Note: the PDK is modified. The flow below ran on IHP SG13G2 with a modified .lib file, in which the cells' delays, pin capacitances and power were randomly rescaled. The results are therefore not those of the original IHP SG13G2. The other PDK files (.lef, .gds, wire RC) are unchanged.

## config.mk

```make
export PLATFORM = ihp-sg13g2
export DESIGN_NAME = csr_access_ctrl
export DESIGN_NICKNAME = d
export VERILOG_FILES = /design/src/rtl/csr_access_ctrl.sv
export SDC_FILE = /design/constraint.sdc
export NUM_CORES = 1
export LEC_CHECK = 0
export BUFFER_PORTS_ARGS = -buffer_cell sg13g2_buf_2
export CAP_MARGIN = 15
export CORE_UTILIZATION = 54
export DETAILED_ROUTE_END_ITERATION = 6
export LIB_FILES = /design/modified/sg13g2_stdcell_typ_1p20V_25C.lib
export PLACE_DENSITY = 0.88
export SLEW_MARGIN = 40
export SYNTH_ARGS = -nofsm -noshare
export SYNTH_HDL_FRONTEND = slang
export SYNTH_SLANG_ARGS = --single-unit
```

## constraint.sdc

```tcl
create_clock -name clk_i -period 1.5 [get_ports clk_i]
set_input_delay 0.075 -clock clk_i [delete_from_list [all_inputs] [get_ports clk_i]]
set_output_delay 0.075 -clock clk_i [all_outputs]
set_load 0.1 [all_outputs]
```

## src/rtl/csr_access_ctrl.sv

```systemverilog
// -----------------------------------------------------------------------------
// csr_access_ctrl
//
// Initiator side of the shared CSR bus. Accepts one Zicsr operation
// (CSRRW / CSRRS / CSRRC with the source operand already resolved) from the
// execute stage. It runs a one-cycle READ phase and, when the write is
// effective and the access is legal, a one-cycle WRITE phase expressed as
// set/clear masks. It then returns the pre-write CSR value, or an
// illegal-instruction flag, to the pipeline.
//
// Ports
//   clk_i          rising-edge clock
//   rst_i          asynchronous, active-low reset
//   req_valid_i    request present            req_ready_o   accepting (IDLE only)
//   req_op_i       01=RW 10=RS 11=RC 00=rsvd  req_addr_i    CSR address
//   req_wdata_i    source operand             req_wr_i      0 = no write (RS/RC)
//   csr_en_o       bus strobe                 csr_addr_o    bus address
//   csr_set_o      bits to set                csr_clear_o   bits to clear
//   csr_read_i     OR-combined read data      csr_ack_i     OR-combined ack
//   rsp_valid_o    response present           rsp_ready_i   response accepted
//   rsp_rdata_o    old CSR value (0 if illegal)
//   rsp_illegal_o  raise illegal-instruction
// -----------------------------------------------------------------------------
module csr_access_ctrl #(
    parameter int ADDR_W = 12,
    parameter int DATA_W = 32
) (
    input  logic              clk_i,
    input  logic              rst_i,
    input  logic              req_valid_i,
    output logic              req_ready_o,
    input  logic [1:0]        req_op_i,
    input  logic [ADDR_W-1:0] req_addr_i,
    input  logic [DATA_W-1:0] req_wdata_i,
    input  logic              req_wr_i,
    output logic              csr_en_o,
    output logic [ADDR_W-1:0] csr_addr_o,
    output logic [DATA_W-1:0] csr_set_o,
    output logic [DATA_W-1:0] csr_clear_o,
    input  logic [DATA_W-1:0] csr_read_i,
    input  logic              csr_ack_i,
    output logic              rsp_valid_o,
    input  logic              rsp_ready_i,
    output logic [DATA_W-1:0] rsp_rdata_o,
    output logic              rsp_illegal_o
);

    localparam logic [1:0] OP_RSVD = 2'b00;
    localparam logic [1:0] OP_RW   = 2'b01;
    localparam logic [1:0] OP_RS   = 2'b10;
    localparam logic [1:0] OP_RC   = 2'b11;

    typedef enum logic [1:0] {
        S_IDLE  = 2'b00,
        S_READ  = 2'b01,
        S_WRITE = 2'b10,
        S_RESP  = 2'b11
    } state_t;

    state_t            r_state;
    state_t            w_state_nxt;

    logic [1:0]        r_op;
    logic [ADDR_W-1:0] r_addr;
    logic [DATA_W-1:0] r_wdata;
    logic              r_wr;
    logic [DATA_W-1:0] r_rdata;
    logic              r_illegal;

    logic              w_wr_eff;
    logic              w_ro_space;
    logic              w_illegal;
    logic [DATA_W-1:0] w_set;
    logic [DATA_W-1:0] w_clear;

    // Translate a Zicsr op into {set, clear} masks; set & clear is 0 by construction.
    function automatic logic [2*DATA_W-1:0] op_masks(input logic [1:0]        op,
                                                    input logic [DATA_W-1:0] wdata);
        logic [DATA_W-1:0] set_v;
        logic [DATA_W-1:0] clr_v;
        set_v = {DATA_W{1'b0}};
        clr_v = {DATA_W{1'b0}};
        case (op)
            OP_RW: begin
                set_v = wdata;
                clr_v = ~wdata;
            end
            OP_RS: begin
                set_v = wdata;
            end
            OP_RC: begin
                clr_v = wdata;
            end
            default: begin
                set_v = {DATA_W{1'b0}};
                clr_v = {DATA_W{1'b0}};
            end
        endcase
        return {set_v, clr_v};
    endfunction

    // Legality of the captured request, evaluated against the live ack in READ.
    // CSRRW always writes, even when the decoder cleared req_wr_i.
    always_comb begin
        w_wr_eff   = r_wr | (r_op == OP_RW);
        w_ro_space = (r_addr[ADDR_W-1 -: 2] == 2'b11);
        w_illegal  = (~csr_ack_i) | (r_op == OP_RSVD) | (w_wr_eff & w_ro_space);
        {w_set, w_clear} = op_masks(r_op, r_wdata);
    end

    // State register.
    always_ff @(posedge clk_i or negedge rst_i) begin
        if (!rst_i) begin
            r_state <= S_IDLE;
        end else begin
            r_state <= w_state_nxt;
        end
    end

    // Next-state logic.
    always_comb begin
        w_state_nxt = r_state;
        case (r_state)
            S_IDLE: begin
                if (req_valid_i) begin
                    w_state_nxt = S_READ;
                end else begin
                    w_state_nxt = S_IDLE;
                end
            end
            S_READ: begin
                if (w_illegal) begin
                    w_state_nxt = S_RESP;
                end else if (w_wr_eff) begin
                    w_state_nxt = S_WRITE;
                end else begin
                    w_state_nxt = S_RESP;
                end
            end
            S_WRITE: begin
                w_state_nxt = S_RESP;
            end
            S_RESP: begin
                if (rsp_ready_i) begin
                    w_state_nxt = S_IDLE;
                end else begin
                    w_state_nxt = S_RESP;
                end
            end
            default: begin
                w_state_nxt = S_IDLE;
            end
        endcase
    end

    // Request capture in IDLE and read-phase result capture in READ.
    always_ff @(posedge clk_i or negedge rst_i) begin
        if (!rst_i) begin
            r_op      <= 2'b00;
            r_addr    <= {ADDR_W{1'b0}};
            r_wdata   <= {DATA_W{1'b0}};
            r_wr      <= 1'b0;
            r_rdata   <= {DATA_W{1'b0}};
            r_illegal <= 1'b0;
        end else begin
            case (r_state)
                S_IDLE: begin
                    if (req_valid_i) begin
                        r_op    <= req_op_i;
                        r_addr  <= req_addr_i;
                        r_wdata <= req_wdata_i;
                        r_wr    <= req_wr_i;
                    end
                end
                S_READ: begin
                    // Read-before-write: the value returned is the pre-write one.
                    r_rdata   <= w_illegal ? {DATA_W{1'b0}} : csr_read_i;
                    r_illegal <= w_illegal;
                end
                default: begin
                    r_rdata   <= r_rdata;
                    r_illegal <= r_illegal;
                end
            endcase
        end
    end

    // Outputs are decoded purely from registers, so reset forces them at once.
    always_comb begin
        req_ready_o   = 1'b0;
        csr_en_o      = 1'b0;
        csr_addr_o    = {ADDR_W{1'b0}};
        csr_set_o     = {DATA_W{1'b0}};
        csr_clear_o   = {DATA_W{1'b0}};
        rsp_valid_o   = 1'b0;
        rsp_rdata_o   = {DATA_W{1'b0}};
        rsp_illegal_o = 1'b0;
        case (r_state)
            S_IDLE: begin
                req_ready_o = 1'b1;
            end
            S_READ: begin
                csr_en_o   = 1'b1;
                csr_addr_o = r_addr;
            end
            S_WRITE: begin
                csr_en_o    = 1'b1;
                csr_addr_o  = r_addr;
                csr_set_o   = w_set;
                csr_clear_o = w_clear;
            end
            S_RESP: begin
                rsp_valid_o   = 1'b1;
                rsp_rdata_o   = r_rdata;
                rsp_illegal_o = r_illegal;
            end
            default: begin
                req_ready_o = 1'b0;
            end
        endcase
    end

endmodule

```

## ihp-sg13g2_excerpts/config.mk

```make
# Excerpt of ihp-sg13g2/config.mk
# A value set with ?= is a default, which the design's own settings replace.
export DONT_USE_CELLS += \
sg13g2_lgcp_1 \
sg13g2_sighold \
sg13g2_slgcp_1 \
sg13g2_dfrbp_2
export IO_PLACER_V ?= Metal2
export IO_PLACER_H ?= Metal3
export CORE_MARGIN ?= 17.5
export PLACE_DENSITY ?= 0.65
export MIN_ROUTING_LAYER    ?= Metal2
export MAX_ROUTING_LAYER    ?= Metal5
```

## ihp-sg13g2_excerpts/tech.lef

```lef
# Excerpt of ihp-sg13g2/lef/sg13g2_tech.lef
LAYER Metal2
  TYPE ROUTING ;
  DIRECTION VERTICAL ;
  PITCH 0.48 ;
  WIDTH 0.20 ;
END Metal2
LAYER Metal3
  TYPE ROUTING ;
  DIRECTION HORIZONTAL ;
  PITCH 0.42 ;
  WIDTH 0.20 ;
END Metal3
LAYER Metal4
  TYPE ROUTING ;
  DIRECTION VERTICAL ;
  PITCH 0.48 ;
  WIDTH 0.20 ;
END Metal4
LAYER Metal5
  TYPE ROUTING ;
  DIRECTION HORIZONTAL ;
  PITCH 0.42 ;
  WIDTH 0.20 ;
END Metal5
# Excerpt of ihp-sg13g2/lef/sg13g2_stdcell.lef
SITE CoreSite
  CLASS CORE ;
  SIZE 0.48 BY 3.78 ;
END CoreSite
```

## ihp-sg13g2_excerpts/setRC.tcl

```tcl
# Excerpt of ihp-sg13g2/setRC.tcl
# kohm/um and pF/um, for estimates until the routed wires are extracted.
set_layer_rc -layer Metal2 -resistance 2.53519E-03 -capacitance 1.69121E-04
set_layer_rc -layer Metal3 -resistance 1.54329E-03 -capacitance 1.82832E-04
set_layer_rc -layer Metal4 -resistance 6.31424E-04 -capacitance 1.66454E-04
set_layer_rc -layer Metal5 -resistance 6.84051E-04 -capacitance 8.57431E-05
set_wire_rc -signal -resistance 2.07259E-03 -capacitance 1.73072E-04
set_wire_rc -clock -resistance 2.48603E-03 -capacitance 1.44812E-04
```

## ihp-sg13g2_excerpts/modified/cells.lib

```liberty
/* modified .lib (not the original values) */
/* An excerpt, not the whole library; the values are the modified ones that the flow read. Cells:
   for some kinds of gate, the type with the most total area after synthesis of run 1. It also
   covers part of the worst setup path after synthesis of run 1. Some of that path's arcs have their
   delay table, with only the index points near the path's slews and loads. Of an arc's conditions,
   only those that set its delay on the path are kept. Further tables are examples, with their first
   few index points only. Other cells, attributes and tables are omitted. */
/* /design/modified/sg13g2_stdcell_typ_1p20V_25C.lib (modified) */
library (sg13g2_stdcell_typ_1p20V_25C) {
  delay_model : table_lookup;
  capacitive_load_unit (1,pf);
  leakage_power_unit : "1pW";
  time_unit : "1ns";
  voltage_unit : "1V";
  nom_voltage : 1.2;
  power_lut_template (POWER_7x7ds1) {
    variable_1 : input_transition_time;
    variable_2 : total_output_net_capacitance;
  }
  lu_table_template (TIMING_DELAY_7x7ds1) {
    variable_1 : input_net_transition;
    variable_2 : total_output_net_capacitance;
  }
  power_lut_template (passive_POWER_7x1ds1) {
    variable_1 : input_transition_time;
  }
  cell (sg13g2_a21oi_2) {
    area : 14.5152;
    cell_leakage_power : 153.394;
    pin (Y) {
      direction : "output";
      function : "!((A1*A2)+B1)";
      timing () {
        related_pin : "A1";
        timing_sense : negative_unate;
        timing_type : combinational;
        cell_rise (TIMING_DELAY_7x7ds1) {
          index_1 ("0.0186, 0.0966, 0.174");
          index_2 ("0.001, 0.0468");
          values ( \
            "0.0375665, 0.157098", \
            "0.0592222, 0.185586", \
            "0.0706108, 0.209458" \
          );
        }
      }
    }
    pin (A1) {
      direction : "input";
      capacitance : 0.00511548;
    }
    pin (A2) {
      direction : "input";
      capacitance : 0.00535065;
    }
    pin (B1) {
      direction : "input";
      capacitance : 0.0049633;
    }
  }
  cell (sg13g2_and2_1) {
    area : 9.072;
    cell_leakage_power : 111.464;
    pin (X) {
      direction : "output";
      function : "(A*B)";
      timing () {
        related_pin : "A";
        timing_sense : positive_unate;
        timing_type : combinational;
        cell_rise (TIMING_DELAY_7x7ds1) {
          index_1 ("0.0186, 0.0966");
          index_2 ("0.001, 0.0234");
          values ( \
            "0.100772, 0.205325", \
            "0.149701, 0.255732" \
          );
        }
      }
      internal_power () {
        related_pin : "B";
        rise_power (POWER_7x7ds1) {
          index_1 ("0.0186, 0.0966, 0.174");
          index_2 ("0.001, 0.0234, 0.039");
          values ( \
            "0.0136676, 0.0143715, 0.0143757", \
            "0.0132364, 0.0138666, 0.014035", \
            "0.0131578, 0.0136831, 0.0137439" \
          );
        }
      }
    }
    pin (A) {
      direction : "input";
      capacitance : 0.00177979;
    }
    pin (B) {
      direction : "input";
      capacitance : 0.00177528;
    }
  }
  cell (sg13g2_buf_1) {
    area : 7.2576;
    pin (X) {
      direction : "output";
      function : "A";
      timing () {
        related_pin : "A";
        timing_sense : positive_unate;
        timing_type : combinational;
        cell_fall (TIMING_DELAY_7x7ds1) {
          index_1 ("0.0186, 0.0966, 0.174");
          index_2 ("0.039, 0.0648, 0.108");
          values ( \
            "0.13278, 0.186156, 0.275416", \
            "0.164689, 0.218108, 0.307379", \
            "0.184625, 0.238187, 0.327421" \
          );
        }
      }
    }
    pin (A) {
      direction : "input";
      capacitance : 0.00212759;
    }
  }
  cell (sg13g2_buf_8) {
    area : 23.5872;
    cell_leakage_power : 616.494;
    pin (X) {
      direction : "output";
      function : "A";
    }
    pin (A) {
      direction : "input";
      capacitance : 0.00805183;
    }
  }
  cell (sg13g2_dfrbpq_1) {
    area : 48.9888;
    cell_leakage_power : 444.149;
    pin (Q) {
      direction : "output";
      function : "IQ";
      timing () {
        related_pin : "CLK";
        timing_sense : non_unate;
        timing_type : rising_edge;
        cell_fall (TIMING_DELAY_7x7ds1) {
          index_1 ("0.0186, 0.0966, 0.174");
          index_2 ("0.001, 0.0234");
          values ( \
            "0.135771, 0.184024", \
            "0.168867, 0.217231", \
            "0.191116, 0.239454" \
          );
        }
      }
    }
    pin (CLK) {
      direction : "input";
      capacitance : 0.00224344;
      internal_power () {
        rise_power (passive_POWER_7x1ds1) {
          index_1 ("0.0186, 0.0966");
          values ( \
            "0.020768, 0.0200417" \
          );
        }
      }
    }
    pin (D) {
      direction : "input";
      capacitance : 0.00114989;
    }
    pin (RESET_B) {
      direction : "input";
      capacitance : 0.00412019;
    }
    ff (IQ,IQN) {
      clear : "RESET_B'";
      clocked_on : "CLK";
      next_state : "D";
    }
  }
  cell (sg13g2_inv_1) {
    area : 5.4432;
    cell_leakage_power : 32.1316;
    pin (Y) {
      direction : "output";
      function : "!(A)";
      timing () {
        related_pin : "A";
        timing_sense : negative_unate;
        timing_type : combinational;
        cell_rise (TIMING_DELAY_7x7ds1) {
          index_1 ("0.0186, 0.0966");
          index_2 ("0.001, 0.0234");
          values ( \
            "0.0205647, 0.0848969", \
            "0.0398334, 0.127379" \
          );
        }
      }
    }
    pin (A) {
      direction : "input";
      capacitance : 0.00206456;
    }
  }
  cell (sg13g2_mux2_1) {
    area : 18.144;
    cell_leakage_power : 219.242;
    pin (X) {
      direction : "output";
      function : "(!S*A0)+(S*A1)";
      timing () {
        related_pin : "A0";
        timing_sense : positive_unate;
        timing_type : combinational;
        cell_rise (TIMING_DELAY_7x7ds1) {
          index_1 ("0.0186, 0.0966, 0.174");
          index_2 ("0.001, 0.0234, 0.039");
          values ( \
            "0.074652, 0.141382, 0.183326", \
            "0.108209, 0.175254, 0.217289", \
            "0.131045, 0.198933, 0.241104" \
          );
        }
      }
      internal_power () {
        related_pin : "S";
        rise_power (POWER_7x7ds1) {
          index_1 ("0.0186, 0.0966");
          index_2 ("0.001, 0.0234, 0.039");
          values ( \
            "0.0115275, 0.0120109, 0.0120458", \
            "0.0114115, 0.0118703, 0.0119445" \
          );
        }
      }
    }
    pin (A0) {
      direction : "input";
      capacitance : 0.002002;
    }
    pin (A1) {
      direction : "input";
      capacitance : 0.00207692;
    }
    pin (S) {
      direction : "input";
      capacitance : 0.00363622;
    }
  }
  cell (sg13g2_nand4_1) {
    area : 10.8864;
    cell_leakage_power : 60.4374;
    pin (Y) {
      direction : "output";
      function : "!(A*B*C*D)";
      timing () {
        related_pin : "A";
        timing_sense : negative_unate;
        timing_type : combinational;
        cell_rise (TIMING_DELAY_7x7ds1) {
          index_1 ("0.0186, 0.0966, 0.174");
          index_2 ("0.001, 0.0234, 0.039");
          values ( \
            "0.0408816, 0.136129, 0.200983", \
            "0.0787879, 0.200997, 0.26781", \
            "0.0976074, 0.252726, 0.326991" \
          );
        }
      }
    }
    pin (A) {
      direction : "input";
      capacitance : 0.00269877;
    }
    pin (B) {
      direction : "input";
      capacitance : 0.00282972;
    }
    pin (C) {
      direction : "input";
      capacitance : 0.00284733;
    }
    pin (D) {
      direction : "input";
      capacitance : 0.00281938;
    }
  }
  cell (sg13g2_nor2_1) {
    area : 7.2576;
    cell_leakage_power : 51.4126;
    pin (Y) {
      direction : "output";
      function : "!(A+B)";
      timing () {
        related_pin : "B";
        timing_sense : negative_unate;
        timing_type : combinational;
        cell_rise (TIMING_DELAY_7x7ds1) {
          index_1 ("0.0186, 0.0966");
          index_2 ("0.039, 0.0648, 0.108");
          values ( \
            "0.330211, 0.519914, 0.837681", \
            "0.375528, 0.565962, 0.884264" \
          );
        }
      }
    }
    pin (A) {
      direction : "input";
      capacitance : 0.00249336;
    }
    pin (B) {
      direction : "input";
      capacitance : 0.00239363;
    }
  }
  cell (sg13g2_o21ai_1) {
    area : 9.072;
    cell_leakage_power : 124.107;
    pin (Y) {
      direction : "output";
      function : "!((A1+A2)*B1)";
      timing () {
        related_pin : "A1";
        timing_sense : negative_unate;
        timing_type : combinational;
        cell_rise (TIMING_DELAY_7x7ds1) {
          index_1 ("0.0186, 0.0966, 0.174");
          index_2 ("0.001, 0.0234, 0.039");
          values ( \
            "0.0848887, 0.284006, 0.42035", \
            "0.121092, 0.325161, 0.461863", \
            "0.144633, 0.360382, 0.497585" \
          );
        }
      }
    }
    pin (A1) {
      direction : "input";
      capacitance : 0.00236009;
    }
    pin (A2) {
      direction : "input";
      capacitance : 0.00233842;
    }
    pin (B1) {
      direction : "input";
      capacitance : 0.00224674;
    }
  }
  cell (sg13g2_xor2_1) {
    area : 14.5152;
    cell_leakage_power : 110.89;
    pin (X) {
      direction : "output";
      function : "(A^B)";
      timing () {
        related_pin : "A";
        timing_sense : positive_unate;
        timing_type : combinational;
        when : "!B";
        cell_fall (TIMING_DELAY_7x7ds1) {
          index_1 ("0.0966, 0.174, 0.3294");
          index_2 ("0.001, 0.0234, 0.039");
          values ( \
            "0.158552, 0.243615, 0.292018", \
            "0.184991, 0.272412, 0.321148", \
            "0.22235, 0.314686, 0.364116" \
          );
        }
      }
    }
    pin (A) {
      direction : "input";
      capacitance : 0.00448131;
    }
    pin (B) {
      direction : "input";
      capacitance : 0.00400578;
    }
  }
}
```

(results with the modified .lib)
; ---- Use of the excerpt's cells after synthesis of run 1
[synth_cell_usage]
columns = cell_type, count, total_area_um2
row1 = dfrbpq_1, 82, 4017.1
row2 = mux2_1, 48, 870.9
row3 = and2_1, 78, 707.6
row4 = xor2_1, 32, 464.5
row5 = nand4_1, 32, 348.4
row6 = o21ai_1, 32, 290.3
row7 = buf_8, 11, 259.5
row8 = nor2_1, 32, 232.2
row9 = buf_1, 13, 94.3
row10 = a21oi_2, 1, 14.5
row11 = inv_1, 2, 10.9
row12 = other types (18), 66, 642.3
row13 = all cells, 429, 7952.5

; ---- Worst setup path after synthesis of run 1, arc by arc
; Ideal clock, no wire load.
[synth_path_start]
path_type = register to output
launch_clock_arrival_ns = 0.0000
[synth_arcs]
columns = cell_type, arc, edge_in_out, input_transition_ns, load_cap_pF, cell_delay_ns, out_arrival_ns
row1 = dfrbpq_1, CLK->Q, rise->fall, 0.0000, 0.0158, 0.1596, 0.1596
row2 = buf_16, A->X, fall->fall, 0.0500, 0.0364, 0.0785, 0.2381
row3 = buf_1, A->X, fall->fall, 0.0222, 0.0443, 0.1452, 0.3833
row4 = xor2_1, A->X, fall->fall, 0.1322, 0.0023, 0.1758, 0.5591
row5 = nor2_1, B->Y, fall->rise, 0.0732, 0.1000, 0.8114, 1.3705
[synth_path_end]
t_arrival_ns = 1.3705
required_time_ns = 1.4250
setup_slack_ns = 0.0545

(results with the modified .lib)
==> results of run 1 <==
final cells by class:
| cell class | instances | area [um2] | area share, % |
|---|---|---|---|
| clock buffers | 31 | 519 | 4.31 |
| inverters | 2 | 10.9 | 0.0903 |
| multi-input cells | 304 | 3380 | 28.0 |
| flip-flops and latches | 82 | 4020 | 33.4 |
| repair buffers | 352 | 4120 | 34.2 |
stage by stage:
stage	instances	instance area [um2]	hold WS, ns	power [uW]	util (%)
after detailed placement	653	9930	0.206	15900	70.1
after global routing	771	12100	0.00794	19400	85.0
after floorplan	429	7950	0.139	14300	-
after global placement	653	9930	0.201	15700	70.1
after CTS	762	11700	0.000677	18200	82.7
final	771	12100	0.0177	18900	85.0
worst max-delay path by stage:
stage                            endpoint  slack [ns]  cells after the start
after floorplan           csr_clear_o[10]        0.05                      4
after global placement      csr_addr_o[4]        0.25                      5
after detailed placement    csr_addr_o[4]        0.16                      5
after CTS                 rsp_rdata_o[10]       0.002                      5
after global routing       rsp_rdata_o[7]       -0.03                      5
final                      rsp_rdata_o[7]        0.07                      6
power by group:
group	total, uW	internal, uW	switching, uW
Sequential	8820	8340	481
Clock	2100	1540	554
Combinational	7970	3340	4620
registers in the layout, indices dropped and copies added, names as in the netlist:
signal,flops
r_rdata,32
r_wr,1
r_wdata,32
r_state,2
r_addr,12
r_op,2
r_illegal,1
worst min-delay path, delay by kind of cell:
kind                   cells  cell delay [ns]
AOI/OAI and AO/OA          1             0.07
and+or+nand+nor            1             0.06
buffers and inverters      1             0.06
per-layer routing:
metal   vias up  routed length [um]
Metal5        -                   0
Metal4        0                1500
Metal3      201                8700
Metal2     2185               13700
Metal1     2163                   -
Yosys cell counts:
cell type	count	area (um2)
dfrbpq_1	82	4020
and2_1	78	708
mux2_1	48	871
nand2_1	33	240
nand4_1	32	348
nor2_1	32	232
o21ai_1	32	290
xor2_1	32	464
buf_1	13	94.3
buf_2	12	109
buf_8	11	259
buf_4	4	58.1
inv_1	2	10.9
nand2_2	2	21.8
nor2_2	2	21.8
a21o_1	1	12.7
a21oi_1	1	9.07
a21oi_2	1	14.5
a221oi_1	1	14.5
a22oi_1	1	10.8
and3_1	1	12.7
and4_1	1	14.5
buf_16	1	45.4
nand2b_1	1	9.07
nand2b_2	1	14.5
nand3_1	1	9.07
nand3b_1	1	12.7
nor2b_2	1	12.7
xnor2_1	1	14.5
cell families (layout without fill, tap and decap cells):
logic type | count (synthesis) | in the layout | synth area share [%]
simple gates | 186 | 186 | 20.8
flops | 82 | 82 | 50.5
mux | 48 | 48 | 11.0
buf+inv | 43 | 385 | 7.26
compound gates | 37 | 37 | 4.43
xor+xnor | 33 | 33 | 6.02
repair_timing:
item                                   4_1_cts  5_1_grt
hold buffers                                75        0
endpoints found under the hold margin       77        0
setup buffers                                3        9
setup endpoints to repair                   41       68
gates resized for setup                      6       52
pin swaps                                    1        9
==> run summary, run 1 <==
Crit Path Category - flop to primary output
Mapped Cells - 429
setup violators final - 0
hold path depth - 3
Boundary Pins - 196
total CTS buffers - 17
Sink Count - 82
synthesized area - 0.00795 mm2
post-synth cell types - 29
CP startpoint - r_state[0]$_DFF_PN0_
Pleak - 0.240 uW
Final Hold Fails - 0
number of fill cells in the layout - 426
R2R Setup Slk - 0.25 ns
max-fanout violation count - 1
GRT Util Overall - 12.5%
Yosys reg bits - 82
worst hold-check path type - primary input to flop
TNS Setup - 0 ns
Buf/Inv on CP - 4
core footprint - 0.0142 mm2
Max Freq - 699 MHz
total grt overflow - 0
initial core utilization - 56.1%
clock transition at the registers of the reported paths - 0.03 ns
DR vias - 4549
CP required - 1.42 ns
Final Cycle Share - 95.3%
Post-Syn Area per Cell - 18.5 um2
Crit path max-delay family - buffers and inverters
DRT Pass-1 Iters - 4
DR WL/cell - 31.0 um
Tmin final - 1.43 ns
die height - 156 um
Final HPWL DP - 15700 um
Place WS - 0.158 ns
vias in the first global route - 4575
CTS tree - done
Critical R2R Capture - r_rdata[1]$_DFFE_PN0P_
failing checks - max-fanout violations
worst-path fanout max - 8
YS warnings - 1
r2r startpoint - r_state[1]$_DFF_PN0_
final wirelength - 23900 um
drt via density - 5.90
power density over the cells - 1570 mW/mm2
Slew @ Worst Pin - 0.225 ns
Worst path slowest cell - buf_2
R2R depth - 7
clk_skew - 0.00298 ns
Port Buffer Count - 195
Crit. End Element - primary output
Max-cap violations - 0
Max IR drop VDD - 15.6 mV
syn nets - 513
hold wc startpoint - csr_read_i[5]
Critical Path Start Type - flop
# diodes - 0
row count - 31
Placer Congestion - 0.585
crit path cell chain - buf_1, and2_2, buf_2, buf_2, and2_1, buf_2
Die X-Extent - 156 um
Taps Inserted - 0
grt Metal4 use - 0.747%
Clock Latency Late Sink - 0.29 ns
clk buf depth - 2
first-pass GRT wire length - 34100 um
largest net degree at the start of global routing - 17
most common cell after layout, fill and taps aside - buf_2
max incr delay on CP - 0.21 ns
Clock Tree Root - buf_4
commonest non-fill, non-tap cells in the layout - 178 x buf_2, 79 x dfrbpq_1, 75 x dlygate4sd3_1
Max Slew Vio Count - 0
Metal3 Use GR - 16.0%
Final #Nets - 843
H-Tree Depth - 4
Seq/Total Area, Yosys - 50.5%
Worst slew margin - 91.0%
worst setup margin - 0.0703 ns
initial antenna violation count - 0
Worst Hold Endpoint - r_rdata[5]$_DFFE_PN0P_
GR Util Metal2 - 35.4%
full die area - 0.0244 mm2
share of cells above drive strength 1 - 33.9%
WP data arrival - 1.35 ns
most frequent CP cell - buf_2
DR iter-0 viols - 300
drt drc - 0
global-route layer with the greatest usage - Metal2
Layout area overhead - 51.6%
Routed Antenna Nets - 0
status - complete, but fails checks
Note: power is estimated with default switching activity, not from simulation.
==> run 2: changes to the inputs <==
Settings changed: CORE_MARGIN set to 20.
(results with the modified .lib)
==> run 2 against run 1 <==
The flow still finishes with violations (max-fanout violations). Clock-buffer cell count unchanged. Highest routed layer unchanged. Critical path type unchanged. Worst hold slack got worse by 0.012 ns. Non-clock buffer count decreased by 21.
==> run summary, run 2 (synthesized netlist as in run 1, its figures left out) <==
Clock Tree Root - buf_4
Max IR drop VDD - 35.6 mV
clk_skew - 0.00535 ns
worst hold-check path type - primary input to flop
Crit. End Element - primary output
DR iter-0 viols - 346
Final HPWL DP - 16100 um
Critical Path Start Type - flop
Port Buffer Count - 195
Seq. cell area - 0.00402 mm2
setup violators final - 0
Boundary Pins - 196
Clk pwr share - 11.3%
vias in the first global route - 4434
drt drc - 0
Routed Antenna Nets - 0
die height - 161 um
switching portion of total power - 30.4%
DRT Pass-1 Iters - 4
final wirelength - 24600 um
share of cells above drive strength 1 - 32.9%
Pleak - 0.246 uW
Place WS - 0.218 ns
Layout area overhead - 48.4%
Final Hold Fails - 0
Max Freq - 690 MHz
CP required - 1.42 ns
number of fill cells in the layout - 458
worst-path fanout max - 8
Crit Path Category - flop to primary output
total grt overflow - 0
Multi-input gate area - 0.00336 mm2
Slew @ Worst Pin - 0.230 ns
H-Tree Depth - 4
RSZ-0062 raised after global routing - yes
Max Slew Vio Count - 0
WP data arrival - 1.37 ns
DR vias - 4645
Placer Congestion - 0.583
Final #Nets - 822
status - complete, but fails checks
Largest regs - r_rdata x32, r_wdata x32, r_addr x12
internal power - 13000 uW
largest net degree at the start of global routing - 17
power density over the cells - 1580 mW/mm2
DR WL/cell - 32.8 um
Comb power frac - 41.5%
most common cell after layout, fill and taps aside - buf_2
Taps Inserted - 0
dpl cells - 651
initial core utilization - 56.1%
commonest non-fill, non-tap cells in the layout - 164 x buf_2, 82 x dfrbpq_1, 76 x and2_1
clk buf depth - 2
worst setup margin - 0.0509 ns
switching pwr - 5670 uW
Clock Latency Late Sink - 0.30 ns
# diodes - 0
first-pass GRT wire length - 34000 um
worst hold margin - 0.00567 ns
overall power - 18700 uW
clock transition at the registers of the reported paths - 0.03 ns
total CTS buffers - 17
Seq pwr share - 47.2%
Worst slew margin - 90.8%
initial antenna violation count - 0
full die area - 0.0260 mm2
GRT Util Overall - 11.7%
drt via density - 6.19
Max-cap violations - 0
failing checks - max-fanout violations
Die X-Extent - 161 um
Final Cycle Share - 96.6%
Sink Count - 82
core footprint - 0.0142 mm2
Tmin final - 1.45 ns
max-fanout violation count - 1
final non-filler cell total - 750
CTS tree - done
row count - 31
==> run 2: per-stage QoR <==
| stage | instance area [um2] | util [%] | setup TNS (ns) |
|---|---|---|---|
| floorplan | 7950 | - | 0 |
| global placement | 9880 | 69.7 | 0 |
| CTS | 11500 | 81.0 | 0 |
| detailed placement | 9880 | 69.7 | 0 |
| finish | 11800 | 83.3 | 0 |
| global route | 11800 | 83.3 | -0.679 |
==> run 2: final timing paths <==
path	start	end	slack (ns)	depth (start not counted)
max in group asynchronous	rst_i	r_rdata[0]$_DFFE_PN0P_	0.69	4
hold reg to reg	r_illegal$_DFFE_PN0P_	r_illegal$_DFFE_PN0P_	0.28	2
hold / removal	csr_read_i[26]	r_rdata[26]$_DFFE_PN0P_	0.006	3
setup reg to reg	r_state[1]$_DFF_PN0_	r_rdata[4]$_DFFE_PN0P_	0.14	6
setup / recovery	r_state[1]$_DFF_PN0_	rsp_rdata_o[9]	0.05	5
min in group asynchronous	rst_i	r_wdata[18]$_DFFE_PN0P_	0.35	2
==> run 2: final cells by class <==
type	instances	area share (%)
repair buffers	331	33.0
multi-input cells	304	28.5
flip-flops and latches	82	34.0
inverters	2	0.0922
clock buffers	31	4.40
==> run 2: power groups by stage <==
| stage | combinational, uW | clock, uW | sequential, uW |
|---|---|---|---|
| floorplan | 5690 | 0 | 8620 |
| global placement | 6860 | 0 | 8750 |
| detailed placement | 7010 | 0 | 8800 |
| CTS | 7240 | 2090 | 8760 |
| global route | 8030 | 2200 | 8880 |
| finish | 7750 | 2110 | 8810 |
==> run 2: routing by layer <==
layer	global-route usage, %	vias to the layer above	wire, um	share of wire, %
Metal5	0	-	0	0
Metal4	0.701	0	1570	6.4
Metal3	14.4	232	8770	36
Metal2	34.2	2290	14200	58
Metal1	-	2123	-	-
==> run 2: critical path, cell delays in order (launching register included) <==
cell and delay, ns:
dfrbpq_1 0.21, and2_2 0.24, buf_2 0.13, buf_1 0.14, and2_1 0.19, buf_4 0.17
==> run 2: repair_timing <==
action                                  in CTS  in global routing
pin swaps                                    3                  8
gates resized for setup                      4                 55
cloned                                       0                  0
hold buffers                                64                  1
setup buffers                                2                  2
endpoints found under the hold margin       65                  1
endpoints found under the setup margin      16                 64
==> run 3: changes to the inputs <==
Settings changed: HOLD_SLACK_MARGIN set to 0.02, REMOVE_ABC_BUFFERS set to 1, SETUP_SLACK_MARGIN set to 0.15.
(results with the modified .lib)
==> run 3 against run 2 <==
The flow finishes with violations (negative hold slack, max-fanout violations). Clock-buffer cell count unchanged. Via count is 15% higher. Final area rose by 13%. Sequential share of layout area fell by 4.0 points. Worst setup slack got worse by 0.029 ns. Die area did not move. Core utilization up 11 points. Maximum frequency fell by 1.9%. Clock skew rose by 0.0021 ns. Sequential power grew 2%. Final cell count increased by 3.3%. Critical endpoint is now csr_set_o[1]. Largest cell class is now buffers.
==> run summary, run 3 (synthesized netlist as in run 1, its figures left out) <==
clk_skew - 0.00746 ns
clk buf depth - 2
GRT Util Overall - 13.8%
Port Buffer Count - 195
power density over the cells - 1590 mW/mm2
Tmin final - 1.48 ns
Pleak - 0.228 uW
Max IR drop VDD - 18.4 mV
hold path depth - 3
Die X-Extent - 161 um
Final #Nets - 847
RSZ-0062 raised after global routing - yes
commonest non-fill, non-tap cells in the layout - 120 x buf_2, 118 x buf_8, 78 x dlygate4sd3_1, 78 x dfrbpq_1, 62 x and2_1
Critical R2R Capture - r_rdata[6]$_DFFE_PN0P_
DR WL/cell - 41.3 um
worst hold margin - -0.0258 ns
Final Hold Fails - 1
max-fanout violation count - 1
Clock Latency Late Sink - 0.31 ns
DR iter-0 viols - 529
final wirelength - 32000 um
r2r startpoint - r_state[0]$_DFF_PN0_
most common cell after layout, fill and taps aside - buf_2
initial antenna violation count - 0
Worst path slowest cell - nor2_2
full die area - 0.0260 mm2
Max-cap violations - 0
crit path cell chain - xnor2_1, nor2_2, buf_8, buf_8, and2_2, buf_8
first-pass GRT wire length - 39000 um
drt via density - 6.87
row count - 31
core footprint - 0.0142 mm2
Routed Antenna Nets - 0
WL Metal3 - 11700 um
drt drc - 0
Crit. End Element - primary output
setup violators final - 0
Final HPWL DP - 16400 um
worst hold-check path type - primary input to flop
H-Tree Depth - 4
Top Layer Used - Metal5
share of cells above drive strength 1 - 39.7%
most frequent CP cell - buf_8
Placer Congestion - 0.598
Final Cycle Share - 98.5%
Sink Count - 82
hold wc startpoint - csr_read_i[22]
failing checks - negative hold slack, max-fanout violations
die height - 161 um
vias in the first global route - 4724
WP data arrival - 1.40 ns
largest net degree at the start of global routing - 17
Max Slew Vio Count - 0
clock transition at the registers of the reported paths - 0.03 ns
Crit Path Category - flop to primary output
Largest regs - r_rdata x32, r_wdata x32, r_addr x12
CP required - 1.42 ns
worst-path fanout max - 4
R2R Setup Slk - 0.10 ns
Boundary Pins - 196
total grt overflow - 0
initial core utilization - 56.1%
Clock Tree Root - buf_4
number of fill cells in the layout - 227
Taps Inserted - 0
total CTS buffers - 17
DRT Pass-1 Iters - 5
DR vias - 5322
Post-Route Utilization - 94.5%
Multi-input gate area - 0.00349 mm2
Layout area overhead - 68.4%
Slew @ Worst Pin - 0.295 ns
Critical Path Start Type - flop
Seq. cell area - 0.00402 mm2
CTS tree - done
Worst Hold Endpoint - r_rdata[22]$_DFFE_PN0P_
Worst slew margin - 88.2%
DR WL Metal4 - 3980 um
R2R depth - 5
# diodes - 0
max incr delay on CP - 0.21 ns
Max Freq - 677 MHz
status - complete, but fails checks
wl on Metal2 - 16300 um
==> run 3: report_power, final <==
group | switching, uW | internal, uW
logic | 5210 | 4950
clock network | 650 | 1550
registers | 614 | 8340
==> run 3: worst max-delay path by stage <==
stage | end | from | slack [ns] | cells past startpoint
finish | csr_set_o[1] | r_op[1]$_DFFE_PN0P_ | 0.02 | 6
global route | csr_set_o[1] | r_op[1]$_DFFE_PN0P_ | -0.08 | 6
CTS | csr_set_o[5] | r_state[0]$_DFF_PN0_ | 0.14 | 6
detailed placement | csr_clear_o[12] | r_op[1]$_DFFE_PN0P_ | 0.16 | 6
global placement | csr_clear_o[23] | r_op[1]$_DFFE_PN0P_ | 0.28 | 6
floorplan | csr_addr_o[0] | r_state[1]$_DFF_PN0_ | -0.95 | 3
==> run 3: repair_timing <==
item | in CTS | in global routing
endpoints found under the hold margin | 79 | 0
pin swaps | 7 | 21
gates resized for setup | 117 | 142
setup endpoints to repair | 102 | 103
hold buffers | 78 | 0
setup buffers | 11 | 6
gates cloned | 0 | 0
==> run 3: per-stage QoR <==
stage	TNS, ns	cell area [um2]	power (uW)	instances	worst slack, ns
3_3_place_gp	0	9820	15600	649	0.276
2_1_floorplan	-86.32	7390	13700	388	-0.954
6_report	0	13400	21300	775	0.0223
5_1_grt	-1.01	13400	21700	775	-0.0756
4_1_cts	0	12500	19200	769	0.136
3_5_place_dp	0	9820	15800	649	0.159
==> run 3: worst max-delay path, delay by kind of cell (launching register included) <==
kind	cells	cell delay, ns
and+or+nand+nor	2	0.40
DFF	1	0.18
buffers and inverters	3	0.33
xor gates and xnor gates	1	0.19
==> run 3: per-layer routing <==
layer	GRT usage, %	vias up
Metal2	39.4	2696
Metal1	-	2182
Metal3	17.1	440
Metal4	1.61	4
Metal5	0	-
==> run 3: layout make-up <==
class	count	share of cell area (%)
multi-input cells	304	26.0
inverters	2	0.0813
clock buffers	31	3.88
flip-flops and latches	82	30.1
repair buffers	356	40.0
